## src/rtl/decode_stage_if.sv

```systemverilog
// Fetch-to-execute handshake bundle for the decode stage.
// The master drives the fetch side and consumes the decoded bundle.
// The slave is the decode stage itself.
interface decode_stage_if #(
    parameter int XLEN = 32
);
    logic            in_valid;
    logic            in_ready;
    logic [31:0]     in_inst;
    logic [XLEN-1:0] in_pc;

    logic            out_valid;
    logic            out_ready;
    logic [XLEN-1:0] out_pc;
    logic [4:0]      out_rs1;
    logic [4:0]      out_rs2;
    logic [4:0]      out_rd;
    logic [2:0]      out_funct3;
    logic [XLEN-1:0] out_imm;
    logic [4:0]      out_alu_op;
    logic [11:0]     out_ctrl;
    logic            out_illegal;

    modport master (
        output in_valid, in_inst, in_pc, out_ready,
        input  in_ready, out_valid, out_pc, out_rs1, out_rs2, out_rd,
               out_funct3, out_imm, out_alu_op, out_ctrl, out_illegal
    );

    modport slave (
        input  in_valid, in_inst, in_pc, out_ready,
        output in_ready, out_valid, out_pc, out_rs1, out_rs2, out_rd,
               out_funct3, out_imm, out_alu_op, out_ctrl, out_illegal
    );
endinterface

```

## src/rtl/decode_stage.sv

```systemverilog
// Registered RV32I/RV64I + M + Zicsr decode stage with a one-entry skid buffer.
// in_ready is a pure register output; illegal encodings are flagged, not dropped.
module decode_stage #(
    parameter int XLEN  = 32,
    parameter int CNT_W = 32
) (
    input  logic             clock,
    input  logic             reset,
    input  logic             flush,
    decode_stage_if.slave    bus,
    output logic [CNT_W-1:0] decode_count
);
    localparam bit RV64 = (XLEN == 64);

    localparam logic [6:0] OPC_LOAD      = 7'b0000011;
    localparam logic [6:0] OPC_MISC_MEM  = 7'b0001111;
    localparam logic [6:0] OPC_OP_IMM    = 7'b0010011;
    localparam logic [6:0] OPC_AUIPC     = 7'b0010111;
    localparam logic [6:0] OPC_OP_IMM_32 = 7'b0011011;
    localparam logic [6:0] OPC_STORE     = 7'b0100011;
    localparam logic [6:0] OPC_OP        = 7'b0110011;
    localparam logic [6:0] OPC_LUI       = 7'b0110111;
    localparam logic [6:0] OPC_OP_32     = 7'b0111011;
    localparam logic [6:0] OPC_BRANCH    = 7'b1100011;
    localparam logic [6:0] OPC_JALR      = 7'b1100111;
    localparam logic [6:0] OPC_JAL       = 7'b1101111;
    localparam logic [6:0] OPC_SYSTEM    = 7'b1110011;

    localparam logic [4:0] ALU_ADD    = 5'd0;
    localparam logic [4:0] ALU_SUB    = 5'd1;
    localparam logic [4:0] ALU_SLL    = 5'd2;
    localparam logic [4:0] ALU_SLT    = 5'd3;
    localparam logic [4:0] ALU_SLTU   = 5'd4;
    localparam logic [4:0] ALU_XOR    = 5'd5;
    localparam logic [4:0] ALU_SRL    = 5'd6;
    localparam logic [4:0] ALU_SRA    = 5'd7;
    localparam logic [4:0] ALU_OR     = 5'd8;
    localparam logic [4:0] ALU_AND    = 5'd9;
    localparam logic [4:0] ALU_MUL    = 5'd10;
    localparam logic [4:0] ALU_MULH   = 5'd11;
    localparam logic [4:0] ALU_MULHSU = 5'd12;
    localparam logic [4:0] ALU_MULHU  = 5'd13;
    localparam logic [4:0] ALU_DIV    = 5'd14;
    localparam logic [4:0] ALU_DIVU   = 5'd15;
    localparam logic [4:0] ALU_REM    = 5'd16;
    localparam logic [4:0] ALU_REMU   = 5'd17;

    // bit positions inside out_ctrl
    localparam int C_32 = 11, C_CSRSC = 10, C_CSRI = 9, C_CSR = 8, C_STORE = 7, C_LOAD = 6;
    localparam int C_BZERO = 5, C_BRANCH = 4, C_JUMP = 3, C_JALR = 2, C_IMM = 1, C_PC = 0;

    typedef enum logic [2:0] {IT_R, IT_I, IT_S, IT_B, IT_U, IT_J} itype_e;

    typedef struct packed {
        logic [XLEN-1:0] pc;
        logic [4:0]      rs1;
        logic [4:0]      rs2;
        logic [4:0]      rd;
        logic [2:0]      funct3;
        logic [XLEN-1:0] imm;
        logic [4:0]      alu_op;
        logic [11:0]     ctrl;
        logic            illegal;
    } bundle_t;

    // ALU op of the base integer register/immediate ops, selected by funct3
    function automatic logic [4:0] base_alu(input logic [2:0] f3);
        case (f3)
            3'b000:  return ALU_ADD;
            3'b001:  return ALU_SLL;
            3'b010:  return ALU_SLT;
            3'b011:  return ALU_SLTU;
            3'b100:  return ALU_XOR;
            3'b101:  return ALU_SRL;
            3'b110:  return ALU_OR;
            default: return ALU_AND;
        endcase
    endfunction

    logic [31:0]        inst;
    logic [6:0]         opcode;
    logic [2:0]         f3;
    logic [6:0]         f7;
    logic signed [11:0] imm_i12;
    logic signed [11:0] imm_s12;
    logic signed [12:0] imm_b13;
    logic signed [31:0] imm_u32;
    logic signed [20:0] imm_j21;

    assign inst    = bus.in_inst;
    assign opcode  = inst[6:0];
    assign f3      = inst[14:12];
    assign f7      = inst[31:25];
    assign imm_i12 = inst[31:20];
    assign imm_s12 = {inst[31:25], inst[11:7]};
    assign imm_b13 = {inst[31], inst[7], inst[30:25], inst[11:8], 1'b0};
    assign imm_u32 = {inst[31:12], 12'h000};
    assign imm_j21 = {inst[31], inst[19:12], inst[20], inst[30:21], 1'b0};

    itype_e     itype;
    logic       legal;
    logic [4:0] alu;
    logic [11:0] ctrl;
    bundle_t    dec;

    // Combinational decode of the word currently offered by fetch
    always_comb begin
        itype = IT_R;
        legal = 1'b0;
        alu   = ALU_ADD;
        ctrl  = '0;
        case (opcode)
            OPC_OP: begin
                legal = 1'b1;
                case (f7)
                    7'b0000000: alu = base_alu(f3);
                    7'b0100000: begin
                        if (f3 == 3'b000)      alu = ALU_SUB;
                        else if (f3 == 3'b101) alu = ALU_SRA;
                        else                   legal = 1'b0;
                    end
                    7'b0000001: alu = ALU_MUL + {2'b00, f3};
                    default:    legal = 1'b0;
                endcase
            end
            OPC_OP_32: begin
                legal       = RV64;
                ctrl[C_32]  = 1'b1;
                case ({f7, f3})
                    {7'b0000000, 3'b000}: alu = ALU_ADD;
                    {7'b0000000, 3'b001}: alu = ALU_SLL;
                    {7'b0000000, 3'b101}: alu = ALU_SRL;
                    {7'b0100000, 3'b000}: alu = ALU_SUB;
                    {7'b0100000, 3'b101}: alu = ALU_SRA;
                    {7'b0000001, 3'b000}: alu = ALU_MUL;
                    {7'b0000001, 3'b100}: alu = ALU_DIV;
                    {7'b0000001, 3'b101}: alu = ALU_DIVU;
                    {7'b0000001, 3'b110}: alu = ALU_REM;
                    {7'b0000001, 3'b111}: alu = ALU_REMU;
                    default:              legal = 1'b0;
                endcase
            end
            OPC_OP_IMM: begin
                itype       = IT_I;
                ctrl[C_IMM] = 1'b1;
                alu         = base_alu(f3);
                legal       = 1'b1;
                // bit 25 is shamt[5], only meaningful on RV64
                if (f3 == 3'b001)
                    legal = (inst[31:26] == 6'b000000) && (RV64 || !inst[25]);
                else if (f3 == 3'b101) begin
                    legal = ((inst[31:26] == 6'b000000) || (inst[31:26] == 6'b010000))
                            && (RV64 || !inst[25]);
                    alu   = inst[30] ? ALU_SRA : ALU_SRL;
                end
            end
            OPC_OP_IMM_32: begin
                itype       = IT_I;
                ctrl[C_IMM] = 1'b1;
                ctrl[C_32]  = 1'b1;
                case (f3)
                    3'b000: begin alu = ALU_ADD; legal = RV64; end
                    3'b001: begin alu = ALU_SLL; legal = RV64 && (f7 == 7'b0000000); end
                    3'b101: begin
                        alu   = inst[30] ? ALU_SRA : ALU_SRL;
                        legal = RV64 && ((f7 == 7'b0000000) || (f7 == 7'b0100000));
                    end
                    default: legal = 1'b0;
                endcase
            end
            OPC_LOAD: begin
                itype        = IT_I;
                ctrl[C_LOAD] = 1'b1;
                ctrl[C_IMM]  = 1'b1;
                case (f3)
                    3'b011, 3'b110: legal = RV64;
                    3'b111:         legal = 1'b0;
                    default:        legal = 1'b1;
                endcase
            end
            OPC_STORE: begin
                itype         = IT_S;
                ctrl[C_STORE] = 1'b1;
                ctrl[C_IMM]   = 1'b1;
                legal         = (f3[2] == 1'b0) && ((f3 != 3'b011) || RV64);
            end
            OPC_BRANCH: begin
                // ALU compares; s_branch_zero selects "taken when result is zero"
                itype          = IT_B;
                ctrl[C_BRANCH] = 1'b1;
                ctrl[C_BZERO]  = (f3 == 3'b000) || f3[0] && f3[2];
                legal          = (f3 != 3'b010) && (f3 != 3'b011);
                case (f3[2:1])
                    2'b00:   alu = ALU_SUB;
                    2'b10:   alu = ALU_SLT;
                    default: alu = ALU_SLTU;
                endcase
            end
            OPC_JALR: begin
                itype        = IT_I;
                ctrl[C_JALR] = 1'b1;
                ctrl[C_JUMP] = 1'b1;
                ctrl[C_IMM]  = 1'b1;
                legal        = (f3 == 3'b000);
            end
            OPC_JAL: begin
                itype        = IT_J;
                ctrl[C_JUMP] = 1'b1;
                ctrl[C_PC]   = 1'b1;
                ctrl[C_IMM]  = 1'b1;
                legal        = 1'b1;
            end
            OPC_LUI: begin
                itype       = IT_U;
                ctrl[C_IMM] = 1'b1;
                legal       = 1'b1;
            end
            OPC_AUIPC: begin
                itype       = IT_U;
                ctrl[C_PC]  = 1'b1;
                ctrl[C_IMM] = 1'b1;
                legal       = 1'b1;
            end
            OPC_MISC_MEM: begin
                // FENCE (fm=0000) and FENCE.TSO (fm=1000) only
                itype = IT_I;
                legal = (f3 == 3'b000) && ((inst[31:28] == 4'b0000) || (inst[31:28] == 4'b1000));
            end
            OPC_SYSTEM: begin
                itype = IT_I;
                if (f3 == 3'b000)
                    legal = (inst[31:7] == 25'h0) || (inst[31:7] == 25'h0002000);
                else if (f3 == 3'b100)
                    legal = 1'b0;
                else begin
                    legal         = 1'b1;
                    ctrl[C_CSR]   = 1'b1;
                    ctrl[C_CSRI]  = f3[2];
                    ctrl[C_CSRSC] = f3[1];
                end
            end
            default: legal = 1'b0;
        endcase

        dec         = '0;
        dec.pc      = bus.in_pc;
        dec.funct3  = f3;
        dec.illegal = !legal;
        dec.alu_op  = legal ? alu : ALU_ADD;
        dec.ctrl    = legal ? ctrl : 12'h000;
        dec.rs1     = (itype == IT_U || itype == IT_J) ? 5'd0 : inst[19:15];
        dec.rs2     = (itype == IT_R || itype == IT_S || itype == IT_B) ? inst[24:20] : 5'd0;
        dec.rd      = (!legal || itype == IT_S || itype == IT_B) ? 5'd0 : inst[11:7];
        case (itype)
            IT_I:    dec.imm = XLEN'(imm_i12);
            IT_S:    dec.imm = XLEN'(imm_s12);
            IT_B:    dec.imm = XLEN'(imm_b13);
            IT_U:    dec.imm = XLEN'(imm_u32);
            IT_J:    dec.imm = XLEN'(imm_j21);
            default: dec.imm = '0;
        endcase
    end

    bundle_t out_q;
    bundle_t skid_q;
    logic    out_valid_q;
    logic    skid_valid_q;
    logic    in_ready_q;
    logic    in_xfer;

    assign in_xfer = bus.in_valid && in_ready_q && !flush;

    // Output register, skid entry, registered in_ready and accept counter
    always_ff @(posedge clock) begin
        if (reset) begin
            out_q        <= '0;
            skid_q       <= '0;
            out_valid_q  <= 1'b0;
            skid_valid_q <= 1'b0;
            in_ready_q   <= 1'b0;
            decode_count <= '0;
        end else begin
            if (in_xfer)
                decode_count <= decode_count + CNT_W'(1);
            if (flush) begin
                out_valid_q  <= 1'b0;
                skid_valid_q <= 1'b0;
                in_ready_q   <= 1'b1;
            end else if (!out_valid_q || bus.out_ready) begin
                // output slot frees up this cycle; skid entry is older so it goes first
                if (skid_valid_q) begin
                    out_q        <= skid_q;
                    out_valid_q  <= 1'b1;
                    skid_valid_q <= 1'b0;
                end else if (in_xfer) begin
                    out_q       <= dec;
                    out_valid_q <= 1'b1;
                end else begin
                    out_valid_q <= 1'b0;
                end
                in_ready_q <= 1'b1;
            end else if (in_xfer) begin
                skid_q       <= dec;
                skid_valid_q <= 1'b1;
                in_ready_q   <= 1'b0;
            end
        end
    end

    assign bus.in_ready    = in_ready_q;
    assign bus.out_valid   = out_valid_q;
    assign bus.out_pc      = out_q.pc;
    assign bus.out_rs1     = out_q.rs1;
    assign bus.out_rs2     = out_q.rs2;
    assign bus.out_rd      = out_q.rd;
    assign bus.out_funct3  = out_q.funct3;
    assign bus.out_imm     = out_q.imm;
    assign bus.out_alu_op  = out_q.alu_op;
    assign bus.out_ctrl    = out_q.ctrl;
    assign bus.out_illegal = out_q.illegal;
endmodule

```

## src/flat_wrapper.sv

```systemverilog
// flat-port wrapper written by rule: the top's interface ports become plain ports
module decode_stage_flat 
#(
    parameter int XLEN  = 32,
    parameter int CNT_W = 32
)
  (clock, reset, flush, decode_count, bus_in_valid, bus_in_inst, bus_in_pc, bus_out_ready, bus_in_ready, bus_out_valid, bus_out_pc, bus_out_rs1, bus_out_rs2, bus_out_rd, bus_out_funct3, bus_out_imm, bus_out_alu_op, bus_out_ctrl, bus_out_illegal);
  decode_stage_if #(.XLEN(XLEN)) bus_i ();
  input  logic clock;
  input  logic reset;
  input  logic flush;
  output logic [CNT_W-1:0] decode_count;
  input wire logic [$bits(bus_i.in_valid)-1:0] bus_in_valid;
  input wire logic [$bits(bus_i.in_inst)-1:0] bus_in_inst;
  input wire logic [$bits(bus_i.in_pc)-1:0] bus_in_pc;
  input wire logic [$bits(bus_i.out_ready)-1:0] bus_out_ready;
  output wire logic [$bits(bus_i.in_ready)-1:0] bus_in_ready;
  output wire logic [$bits(bus_i.out_valid)-1:0] bus_out_valid;
  output wire logic [$bits(bus_i.out_pc)-1:0] bus_out_pc;
  output wire logic [$bits(bus_i.out_rs1)-1:0] bus_out_rs1;
  output wire logic [$bits(bus_i.out_rs2)-1:0] bus_out_rs2;
  output wire logic [$bits(bus_i.out_rd)-1:0] bus_out_rd;
  output wire logic [$bits(bus_i.out_funct3)-1:0] bus_out_funct3;
  output wire logic [$bits(bus_i.out_imm)-1:0] bus_out_imm;
  output wire logic [$bits(bus_i.out_alu_op)-1:0] bus_out_alu_op;
  output wire logic [$bits(bus_i.out_ctrl)-1:0] bus_out_ctrl;
  output wire logic [$bits(bus_i.out_illegal)-1:0] bus_out_illegal;
  assign bus_i.in_valid = bus_in_valid;
  assign bus_i.in_inst = bus_in_inst;
  assign bus_i.in_pc = bus_in_pc;
  assign bus_i.out_ready = bus_out_ready;
  assign bus_in_ready = bus_i.in_ready;
  assign bus_out_valid = bus_i.out_valid;
  assign bus_out_pc = bus_i.out_pc;
  assign bus_out_rs1 = bus_i.out_rs1;
  assign bus_out_rs2 = bus_i.out_rs2;
  assign bus_out_rd = bus_i.out_rd;
  assign bus_out_funct3 = bus_i.out_funct3;
  assign bus_out_imm = bus_i.out_imm;
  assign bus_out_alu_op = bus_i.out_alu_op;
  assign bus_out_ctrl = bus_i.out_ctrl;
  assign bus_out_illegal = bus_i.out_illegal;
  decode_stage #(.XLEN(XLEN), .CNT_W(CNT_W)) u_core (.clock(clock), .reset(reset), .flush(flush), .bus(bus_i), .decode_count(decode_count));
endmodule
```

## config.mk

```make
export PLATFORM = ihp-sg13g2
export DESIGN_NAME = decode_stage_flat
export DESIGN_NICKNAME = d
export VERILOG_FILES = /design/src/rtl/decode_stage_if.sv /design/src/rtl/decode_stage.sv /design/src/flat_wrapper.sv
export SDC_FILE = /design/constraint.sdc
export NUM_CORES = 1
export LEC_CHECK = 0
export ABC_AREA = 1
export BUFFER_PORTS_ARGS = -buffer_cell sg13g2_buf_4
export CAP_MARGIN = 25
export CORE_MARGIN = 20
export CORE_UTILIZATION = 57
export DETAILED_ROUTE_END_ITERATION = 6
export GPL_TIMING_DRIVEN = 0
export PLACE_DENSITY = 0.93
export RECOVER_POWER = 100
export REMOVE_ABC_BUFFERS = 1
export SLEW_MARGIN = 20
export SYNTH_ARGS = -nofsm -noshare
export SYNTH_HDL_FRONTEND = slang
export SYNTH_SLANG_ARGS = --single-unit
export TNS_END_PERCENT = 30
```

## constraint.sdc

```tcl
create_clock -name clock -period 1.8 [get_ports clock]
set_input_delay 0.36 -clock clock [delete_from_list [all_inputs] [get_ports clock]]
set_output_delay 0.36 -clock clock [all_outputs]
set_load 0.02 [all_outputs]
```

==> results of run 1 <==
repair_timing:
| item | in CTS | in global routing |
|---|---|---|
| setup endpoints to repair | 104 | 87 |
| setup buffers | 3 | 16 |
| gates resized for setup | 31 | 36 |
| pin swaps | 1 | 11 |
cells in the mapped netlist (4+ instances only):
| cell type | number |
|---|---|
| sg13g2_nor3_2 | 4 |
| sg13g2_o21ai_1 | 195 |
| sg13g2_nand4_1 | 9 |
| sg13g2_buf_2 | 6 |
| sg13g2_nor2_1 | 154 |
| sg13g2_buf_1 | 96 |
| sg13g2_nand3_1 | 45 |
| sg13g2_nand2_1 | 165 |
| sg13g2_nor3_1 | 35 |
| sg13g2_nor2b_1 | 12 |
| sg13g2_a22oi_1 | 10 |
| sg13g2_nand2b_1 | 45 |
| sg13g2_and2_1 | 5 |
| sg13g2_dfrbpq_1 | 233 |
| sg13g2_a21oi_1 | 264 |
| sg13g2_inv_1 | 120 |
| sg13g2_a21o_1 | 7 |
| sg13g2_nor2_2 | 4 |
metal layers:
metal	vias up	GRT usage (%)	wire length [µm]
Metal5	-	0	16
Metal4	5	0.650	3930
Metal3	598	18.4	22500
Metal2	5622	33.6	28700
Metal1	5793	-	-
layout make-up:
cell class | count | area share (%)
inverter | 122 | 2.48
tie | 234 | 6.19
clock inverter | 1 | 0.0198
multi-input combinational | 968 | 30.6
sequential | 233 | 41.6
timing repair buffer | 373 | 12.9
clock buffer | 42 | 6.23
flip-flops by register name (all words and copies together), names as in the netlist, 3 cells and up:
register	count
u_core.bus.out_rs2	5
u_core.bus.out_alu_op	5
u_core.decode_count	32
u_core.bus.out_imm	32
u_core.bus.out_pc	32
u_core.bus.out_funct3	3
u_core.bus.out_rd	5
u_core.bus.out_ctrl	11
u_core.bus.out_rs1	5
u_core.skid_q	99
critical path, delay by kind of cell, from the launching register on:
family	cells	cell delay (ps)
AOI/OAI and AO/OA	2	220
DFF	1	200
and+or+nand+nor	2	210
buffers and inverters	6	970
logic make-up after synthesis:
group / count (synthesis) / share of synthesized area, %
other cells: 2 / 0.0683
simple gates: 490 / 18.6
flops: 233 / 53.7
buf+inv: 227 / 6.94
compound gates: 478 / 20.7
power by group:
| group | internal (mW) | switching, mW | total [mW] |
|---|---|---|---|
| logic | 0.205 | 0.407 | 0.612 |
| clock network | 3.03 | 1.60 | 4.62 |
| registers | 7.11 | 0.0274 | 7.14 |
| total | 10.3 | 2.03 | 12.4 |
metrics by stage:
step	std cells	hold WS, ps	worst slack, ps	cell area [µm²]
floorplan	1557	284	-4480	22100
global placement	1758	292	-8580	25000
detailed placement	1914	298	-1020	26200
CTS	1958	222	3.18	28000
global route	1973	221	-72.7	27400
finish	1973	248	64.1	27400
worst paths after layout:
check                                     start                            endpoint  slack (ps)
max            u_core.bus.in_ready$_SDFFE_PP0P_      u_core.skid_q[94]$_SDFFE_PP0P_          60
min                               bus_in_pc[23]      u_core.skid_q[91]$_SDFFE_PP0P_         250
max reg2reg    u_core.bus.in_ready$_SDFFE_PP0P_      u_core.skid_q[94]$_SDFFE_PP0P_          60
min reg2reg  u_core.bus.out_imm[2]$_SDFFE_PP0P_  u_core.bus.out_imm[2]$_SDFFE_PP0P_         300
==> results.txt, run 1 <==
The clock drives 233 sinks. The HPWL after detailed placement came out at 41000 µm. In this run, synthesis produced a sequential element count of 233. The number of max-capacitance violations reported is 0. The number of placement rows came out at 50. The number of antenna diodes in the final layout is 0.

The flow inserted 0 tap cells. After detailed routing, the average wire length per cell comes to 28.0 µm. For this run, the slowest stage of the critical path takes 240 ps. The via count of the first global-routing pass came out at 11600.

Of the cells placed in the final design, the portion with a size suffix greater than 1 is 10.1%. The minimum clock period is 1740 ps. Cells fill 75.4% of the core in the end. The worst supply voltage drop on vdd came out at 9.77 mV. The die span in x is 233 µm. Among all flip-flop cells after synthesis, the most frequent one is sg13g2_dfrbpq_1. Data on the critical path is required at its endpoint by 1960 ps.

The cell count of the worst reg-to-reg path came out at 10. The number of buffers created by CTS is 39. Buffers inserted to repair hold after CTS numbered 0. The TritonCTS clock tree is done. For this block, the initial DRC count from the detailed router was 928. The area added between synthesis and finish came out at 29.1%.

The starting density of the core is 58.4%. The number of warnings reported in the yosys synthesis log is 1. STA classifies the critical path startpoint as a flop. The net count reported at finish is 2040. The element type at the critical path end is a flop. The number of max-fanout violations in the final report is 0. The final layout contains routed wiring with a total length of 55200 µm. The detailed-router iteration count before antenna repair is 5. In the finished design, the share of the clock period the worst path needs comes to 96.4%. The H-tree generated during clock tree synthesis spans 3 levels. The clock latency at the later pin of the worst-skew pair is 290 ps. The achievable frequency is 576 MHz. The number of stages on the worst hold path came out at 3. From bottom edge to top edge, the die measures 233 µm. The maximum number of pins on one net before global-route repair came out at 9. The full die area came out at 0.0543 mm². The number of distinct library cells after synthesis is 30. The boundary pin count came out at 203. At the worst endpoint, the arrival time is 1890 ps. The number of hold-slack violations in the final timing report is 0.

At the pin with the least slew margin, the transition time is 370 ps. Traced cell by cell, the critical path runs through nand3_1, buf_2, buf_4, nor2_1, buf_2, buf_1, buf_1, buf_1, o21ai_1, a21oi_1. The sequential fraction of the synthesis area came out at 53.7%. The remaining antenna violation count is 0. The biggest area consumer among synthesized cells is sg13g2_dfrbpq_1.

The analysis attributes to cell leakage a power of 752 nW. In the global route stage, overall resource usage came out at 12.7%. After clock tree synthesis, the clock-pin slew on the worst setup and hold paths is 30 ps. The tree is rooted in a sg13g2_buf_8. Among the stages of the critical path, the cell type that occurs most often is sg13g2_buf_1.

Across all layers, the routed design uses 12000 vias. The total of fill cells in the finished design came out at 1526. The flow ran to the end, and the final reports show no timing, DRC or antenna violations. The sequential cell area came out at 0.0114 mm². The critical-path maximum fanout is 8. The number of buffers on the longest clock path is 3. The most common library cell in the layout ignoring fill and taps is sg13g2_a21oi_1.

The library cells used most frequently in the layout, excluding fill and tap cells, are sg13g2_a21oi_1 (263), sg13g2_buf_1 (243), sg13g2_tiehi (233). The final number of max-transition violations came out at 0. The via density per instance came out at 6.09.

The gate count after technology mapping came out at 1430. After synthesis, the cell types taking the most area are sg13g2_dfrbpq_1 (54%), sg13g2_a21oi_1 (11%), sg13g2_o21ai_1 (8.3%). The post-synthesis instance area came out at 0.0212 mm². The placeable core region came out at 0.0364 mm². The class of the most critical setup path is flop to flop. The setup total negative slack is 0 ps. The final setup violation count is 0. The top cell type's share of synthesized area came out at 53.7%. The wire length of the first global-routing pass is 81400 µm. The total congestion overflow is 0. The initial antenna violation count is 0. A synthesized cell averages 14.9 µm².

In this run the tightest slew margin relative to its limit is 85.2%. The ratio of total power to cell area is 451 mW/mm². The final clock skew came out at 9.09 ps. The number of port buffers is 201. The final total power came out at 12.4 mW. In the final layout, the multi-input gates occupy 0.00839 mm².

The worst hold-check path type is input pin to flop. The slowest stage of the critical path belongs to the cell sg13g2_buf_1. For this run, design rule violations remaining after detail routing come to 0. The final weighted congestion in routability-driven placement came out at 0.546.
No activity file was read; power rests on OpenSTA's default activity.
==> run 2: changes to the inputs <==
==> constraint.sdc (replaced) <==
create_clock -name clock -period 1.8 [get_ports clock]
set_input_delay 0.18 -clock clock [delete_from_list [all_inputs] [get_ports clock]]
set_output_delay 0.18 -clock clock [all_outputs]
set_load 0.02 [all_outputs]
==> results.txt, run 2 (synthesis results as in run 1) <==
The run finished with clean final reports. The number of port buffers came out at 201 (unchanged). The maximum level of the CTS H-tree was 3 (unchanged). The required time of the worst setup path came out at 1960 ps (about the same).

The worst hold slack came to 67.5 ps (-180 ps). The placeable core region is 0.0364 mm² (unchanged). The total congestion overflow was 0 (unchanged).

The achievable frequency came out at 573 MHz (-0.50%). The worst setup path is launched from a flop. The slew at the pin with the worst max-slew slack came out at 370 ps (-0.164 ps). The clock latency at the later pin of the worst-skew pair came to 300 ps (about the same). The final number of max-transition violations is 0 (unchanged). The number of max-fanout violations in the final report is 0 (unchanged). The vias after detailed routing is 11900 (-0.64%). u_core.skid_q holds more flip-flops than any other register. The via density per instance came out at 6.05 (-0.74%). The starting density of the core is 58.4% (unchanged). The sum of routed wire length over all layers came out at 54600 µm (-1.1%). The worst supply voltage drop on vdd came to 9.75 mV (-0.12%).

The initial antenna violation count came out at 0 (unchanged). The amount of wire on Metal3 after detailed routing was 22500 µm (about the same). TritonCTS built the clock tree. The wire length on Metal2 is 28800 µm (+0.25%).

Walking the worst path, the cells encountered are nand3_1, buf_2, nor2_2, nand4_1, buf_2, nor3_2, and2_2, nand2_1, nor2b_2, nand2_2, nor2b_1, nor2_1, nor3_2. The via count of the first global-routing pass came out at 11600 (+0.017%). Leaving out fill and tap cells, the most frequent cells in the layout are sg13g2_buf_1 (275), sg13g2_a21oi_1 (263), sg13g2_tiehi (233). The root buffer cell is sg13g2_buf_8. The remaining antenna violation count was 0 (unchanged). The wire length per cell was 27.6 µm (-1.2%). The ratio of total power to cell area came out at 454 mW/mm² (+0.54%). On the critical path, the stage with the largest delay is an instance of sg13g2_dfrbpq_1. The share of layout cells above drive strength 1 came out at 8.30% (-1.8 points). The final weighted congestion in routability-driven placement came out at 0.546 (unchanged). The worst slew margin relative to its limit is 85.2% (about the same).

The static leakage came to 757 nW (+0.67%). The element type at the critical path end is a flop. The number of max-capacitance violations reported is 0 (unchanged). The class of the most critical setup path is flop to flop. The number of hold-slack violations in the final timing report is 0 (unchanged). The boundary pin count was 203 (unchanged). The clock-pin slew on the worst setup and hold paths is 30 ps (about the same). The number of buffers on the longest clock path is 3 (unchanged). The critical-path maximum fanout is 4 (-4). The Metal4 layer wire length in the routed design came out at 3260 µm (-17%). The number of buffers created by CTS is 39 (unchanged).

The HPWL after detailed placement came out at 41000 µm (unchanged). The final setup violation count is 0 (unchanged). The net count reported at finish came to 2042 (+0.098%). The minimum clock period is 1740 ps (+8.64 ps). The DRC marker count from the first detailed-route iteration is 913 (-1.6%). The total number of clock tree sinks came out at 233 (unchanged).

The area added between synthesis and finish is 28.2%. The wire length of the first global-routing pass is 81300 µm (about the same). The final antenna diode count came out at 0 (unchanged). The number of design rule violations left after detail routing came out at 0 (unchanged).

The maximum number of pins on one net before global-route repair is 9 (unchanged). The vertical extent of the die is 233 µm (unchanged). The startpoint of the most critical register-to-register path is u_core.bus.in_ready$_SDFFE_PP0P_. The largest incremental delay on the critical path came out at 200 ps (-40 ps). The die span in x came out at 233 µm (unchanged). The number of flip-flops under the largest register name is 99 (unchanged). The most critical setup path has its startpoint at u_core.bus.in_ready$_SDFFE_PP0P_. The final clock skew was 7.66 ps (-1.43 ps). The detailed-router iteration count before antenna repair is 5 (unchanged). Leaving out fill and tap cells, the most frequent cell in the layout is sg13g2_buf_1. The number of placement rows came to 50 (unchanged). The full die area came out at 0.0543 mm² (unchanged). The final total power was 12.4 mW (-0.13%). The ratio of final minimum period to clock period came to 96.9% (+0.48 points). The global router's overall resource usage is 12.7% (about the same). The path class of the tightest hold or removal check is input pin to flop. The worst endpoint data arrival time came out at 1900 ps (about the same). The well tap count is 0 (unchanged). The startpoint identified for the worst hold timing path is bus_in_pc[23].

The count of hold buffers inserted by post-cts repair was 0 (unchanged).
[run 2: changes by cell type in the layout (fill, tap and decap cells not counted), sizes merged]
| cell | delta |
|---|---|
| buf | +2 |
[run 2: per-stage QoR]
| stage | worst slack, ps | TNS, ps | util (%) | area [µm²] | cells |
|---|---|---|---|---|---|
| 2_1_floorplan | -4480 | -670990 | - | 22100 | 1557 |
| 3_3_place_gp | -8580 | -1208870 | 68.8 | 25000 | 1758 |
| 3_5_place_dp | -1020 | -58670 | 72.0 | 26200 | 1914 |
| 4_1_cts | 3.18 | 0 | 77.0 | 28000 | 1958 |
| 5_1_grt | -76.5 | -249 | 74.9 | 27200 | 1975 |
| 6_report | 55.5 | 0 | 74.9 | 27200 | 1975 |
[run 2: where the power goes]
part / total [mW] / switching, mW / internal, mW
clock: 4.62 / 1.59 / 3.03
combinational: 0.605 / 0.403 / 0.202
sequential: 7.14 / 0.0261 / 7.11
total: 12.4 / 2.02 / 10.3
[run 2: path summary, 6_finish.rpt]
check / cells past startpoint / slack [ps] / end
worst max-delay path: 13 / 60 / u_core.decode_count[19]$_SDFFE_PP0P_
worst min-delay path: 3 / 70 / u_core.skid_q[91]$_SDFFE_PP0P_
worst max register to register: 13 / 60 / u_core.decode_count[19]$_SDFFE_PP0P_
worst min register to register: 2 / 300 / u_core.bus.out_imm[2]$_SDFFE_PP0P_
[run 2: final cells by class]
class	instances	area, µm²
sequential	233	11400
fill	1542	9130
multi-input combinational	968	8380
timing repair buffer	375	3370
clock buffer	42	1710
tie	234	1700
inverter	122	677
clock inverter	1	5.44
[run 2: worst max-delay path, delay by kind of cell (launching register included)]
family | cells | cell delay (ps)
buf+inv | 2 | 250
flops | 1 | 200
simple gates | 11 | 1170
[run 2: metal layers]
metal / track usage (%) / part of all wire [%] / vias up
Metal3: 18.4 / 41 / 495
Metal5: 0 / 0.031 / -
Metal1: - / - / 5804
Metal2: 33.5 / 53 / 5635
Metal4: 0.707 / 6.0 / 7
[run 2: repair_timing]
| item | 4_1_cts | 5_1_grt |
|---|---|---|
| cloned | 0 | 0 |
| pin swaps | 1 | 9 |
| setup buffers | 2 | 18 |
| endpoints found under the setup margin | 90 | 64 |
| gates resized for setup | 30 | 20 |
==> run 3: changes to the inputs <==
CORE_MARGIN = default   (was 20)
==> results.txt, run 3 (synthesis results as in run 1) <==
The total number of clock tree sinks came out at 233 (unchanged). The boundary pin count is 203 (unchanged). u_core.skid_q holds more flip-flops than any other register.

The critical path goes through nand3_1, nor2_2, nand4_1, nor3_2, and2_2, nand2_1, nor2b_2, nand2_2, nor2b_1, nor2_1, nor3_2. The wire length per cell came out at 27.5 µm (-0.50%). The placeable core region is 0.0364 mm² (unchanged).

The number of port buffers came out at 201 (unchanged). The full die area is 0.0520 mm² (-4.2%). The clock latency at the later pin of the worst-skew pair is 290 ps (about the same). The worst endpoint data arrival time is 2000 ps (+100 ps). The number of buffers on the longest clock path is 3 (unchanged). The final setup violation count is 4 (+4). The top cell types in the final layout, fill and taps aside, are sg13g2_a21oi_1 (263), sg13g2_tiehi (233), sg13g2_dfrbpq_1 (232).

The final total power came out at 12.4 mW (+0.42%). The number of buffers created by CTS is 39 (unchanged). The number of max-capacitance violations reported is 0 (unchanged). The sum of routed wire length over all layers was 54000 µm (-1.0%). The final weighted congestion in routability-driven placement came out at 0.532 (-2.4%).

The well tap count came to 0 (unchanged). The vertical extent of the die came to 228 µm (-2.1%). The count of buffer and inverter cells on the critical path came out at 0 (-2). The worst supply voltage drop on vdd is 7.05 mV (-28%). The final number of max-transition violations came out at 0 (unchanged). The achievable frequency is 543 MHz (-5.2%).

The cell sitting at the root of the clock tree is a sg13g2_buf_8. The total congestion overflow is 0 (unchanged). The via count of the first global-routing pass is 11500 (-0.86%). The net count reported at finish is 2032 (-0.49%).

The required time of the worst setup path came out at 1960 ps (about the same). The number of design rule violations left after detail routing came out at 0 (unchanged). The initial antenna violation count is 0 (unchanged). The class of the most critical setup path is flop to flop. The maximum level of the CTS H-tree is 3 (unchanged). The ratio of total power to cell area came out at 442 mW/mm² (-2.7%). The share of layout cells above drive strength 1 came out at 15.3% (+7.0 points). Setup repair after global routing could not meet its margin everywhere. The library cell used most frequently in the layout, excluding fill and tap cells, is sg13g2_a21oi_1. The remaining antenna violation count is 0 (unchanged). The TritonCTS clock tree is done. The detailed-router iteration count before antenna repair is 5 (unchanged). The minimum clock period came to 1840 ps (+96.3 ps). The tightest min-delay check is of the input pin to flop type.

STA classifies the critical path startpoint as a flop. The number of max-fanout violations in the final report was 0 (unchanged). The worst slew margin relative to its limit is 84.3% (-0.97 points). The count of hold buffers inserted by post-cts repair is 0 (unchanged). The worst path setup slack after routing came out at -40.8 ps (-96.3 ps). The static leakage came out at 735 nW (-2.8%). The worst hold slack came out at 73.1 ps (+5.60 ps). The area added between synthesis and finish came out at 32.3%. The critical-path maximum fanout came out at 5 (+1). The wire length of the first global-routing pass came out at 81300 µm (about the same).

The slew at the pin with the worst max-slew slack is 395 ps (+24.4 ps). The final clock skew was 13.6 ps (+5.97 ps). The number of flip-flops under the largest register name was 99 (unchanged). The checks that failed: setup timing.

The largest incremental delay on the critical path came to 260 ps (+60 ps). The starting density of the core is 58.4% (unchanged). The most repeated library cell on the critical path is sg13g2_nor3_2.

The slowest stage of the critical path belongs to the cell sg13g2_nand4_1. The DRC marker count from the first detailed-route iteration came out at 944 (+3.4%). The maximum number of pins on one net before global-route repair came out at 9 (unchanged). The run finished, with violations left.

The final antenna diode count is 0 (unchanged). The number of placement rows is 50 (unchanged). The die span in x came to 228 µm (-2.1%). The via density per instance came out at 6.07 (+0.32%).

STA classifies the critical path endpoint as a flop. The number of hold-slack violations in the final timing report came to 0 (unchanged). On the critical path the largest part of the delay comes from simple AND/OR/NAND/NOR gates. The vias after detailed routing came out at 11900 (-0.19%). The total of fill cells in the finished design is 1452 (-5.8%). The global router's overall resource usage came out at 13.2% (+0.52 points). The clock-pin slew on the worst setup and hold paths came out at 30 ps (about the same). The HPWL after detailed placement came to 40400 µm (-1.6%). The ratio of final minimum period to clock period is 102% (+5.3 points).
## run 3: metrics by stage
stage               setup slack (ps)  util [%]  cells  instance area, µm²   TNS, ps
finish                         -40.8      77.3   1965               28100      -116
global route                    -146      77.3   1965               28100      -825
CTS                             30.9      76.8   1953               28000         0
detailed placement              -872      71.9   1910               26100    -42090
global placement               -8520      68.8   1758               25000  -1195130
floorplan                      -4480         -   1557               22100   -670990
## run 3: worst register-to-register path: stages (launching register included)
cell and delay, ps:
sg13g2_dfrbpq_1 230, sg13g2_nand3_1 190, sg13g2_nor2_2 110, sg13g2_nand4_1 260, sg13g2_nor3_2 210, sg13g2_and2_2 180, sg13g2_nand2_1 110, sg13g2_nor2b_2 110
sg13g2_nand2_2 80, sg13g2_nor2b_1 100, sg13g2_nor2_1 60, sg13g2_nor3_2 70
## run 3: timing repair
item	in CTS	in global routing
pin swaps	1	8
setup endpoints to repair	76	49
resized for setup	29	20
setup buffers	2	13
## run 3: final cells by class
cell class	instances	area, µm²	share of cell area (%)
clock buffers	42	1710	6.08
inverters	122	675	2.40
tie cells	234	1700	6.04
multi-input cells	968	8390	29.8
flip-flops and latches	233	11400	40.6
repair buffers	365	4220	15.0
clock inverters	1	5.44	0.0194
## run 3: worst paths after layout
| kind | startpoint | to | slack [ps] | cells after the start |
|---|---|---|---|---|
| worst max-delay path | u_core.decode_count[0]$_SDFFE_PP0P_ | u_core.decode_count[19]$_SDFFE_PP0P_ | -40 | 11 |
| worst min-delay path | bus_in_pc[11] | u_core.skid_q[79]$_SDFFE_PP0P_ | 70 | 3 |
| worst max register to register | u_core.decode_count[0]$_SDFFE_PP0P_ | u_core.decode_count[19]$_SDFFE_PP0P_ | -40 | 11 |
| worst min register to register | u_core.bus.out_imm[18]$_SDFFE_PP0P_ | u_core.bus.out_imm[18]$_SDFFE_PP0P_ | 310 | 2 |
## run 3: where the power goes
group | total, mW | switching, mW | internal (mW)
registers | 7.14 | 0.0303 | 7.11
logic | 0.645 | 0.407 | 0.238
clock network | 4.62 | 1.60 | 3.03
## run 3: layer usage
layer	vias up	global-route usage, %	wire length (µm)	part of all wire, %
Metal5	-	0	54	0.10
Metal2	5504	34.6	28000	52
Metal4	14	0.522	3610	6.7
Metal3	621	19.4	22300	41
Metal1	5779	-	-	-
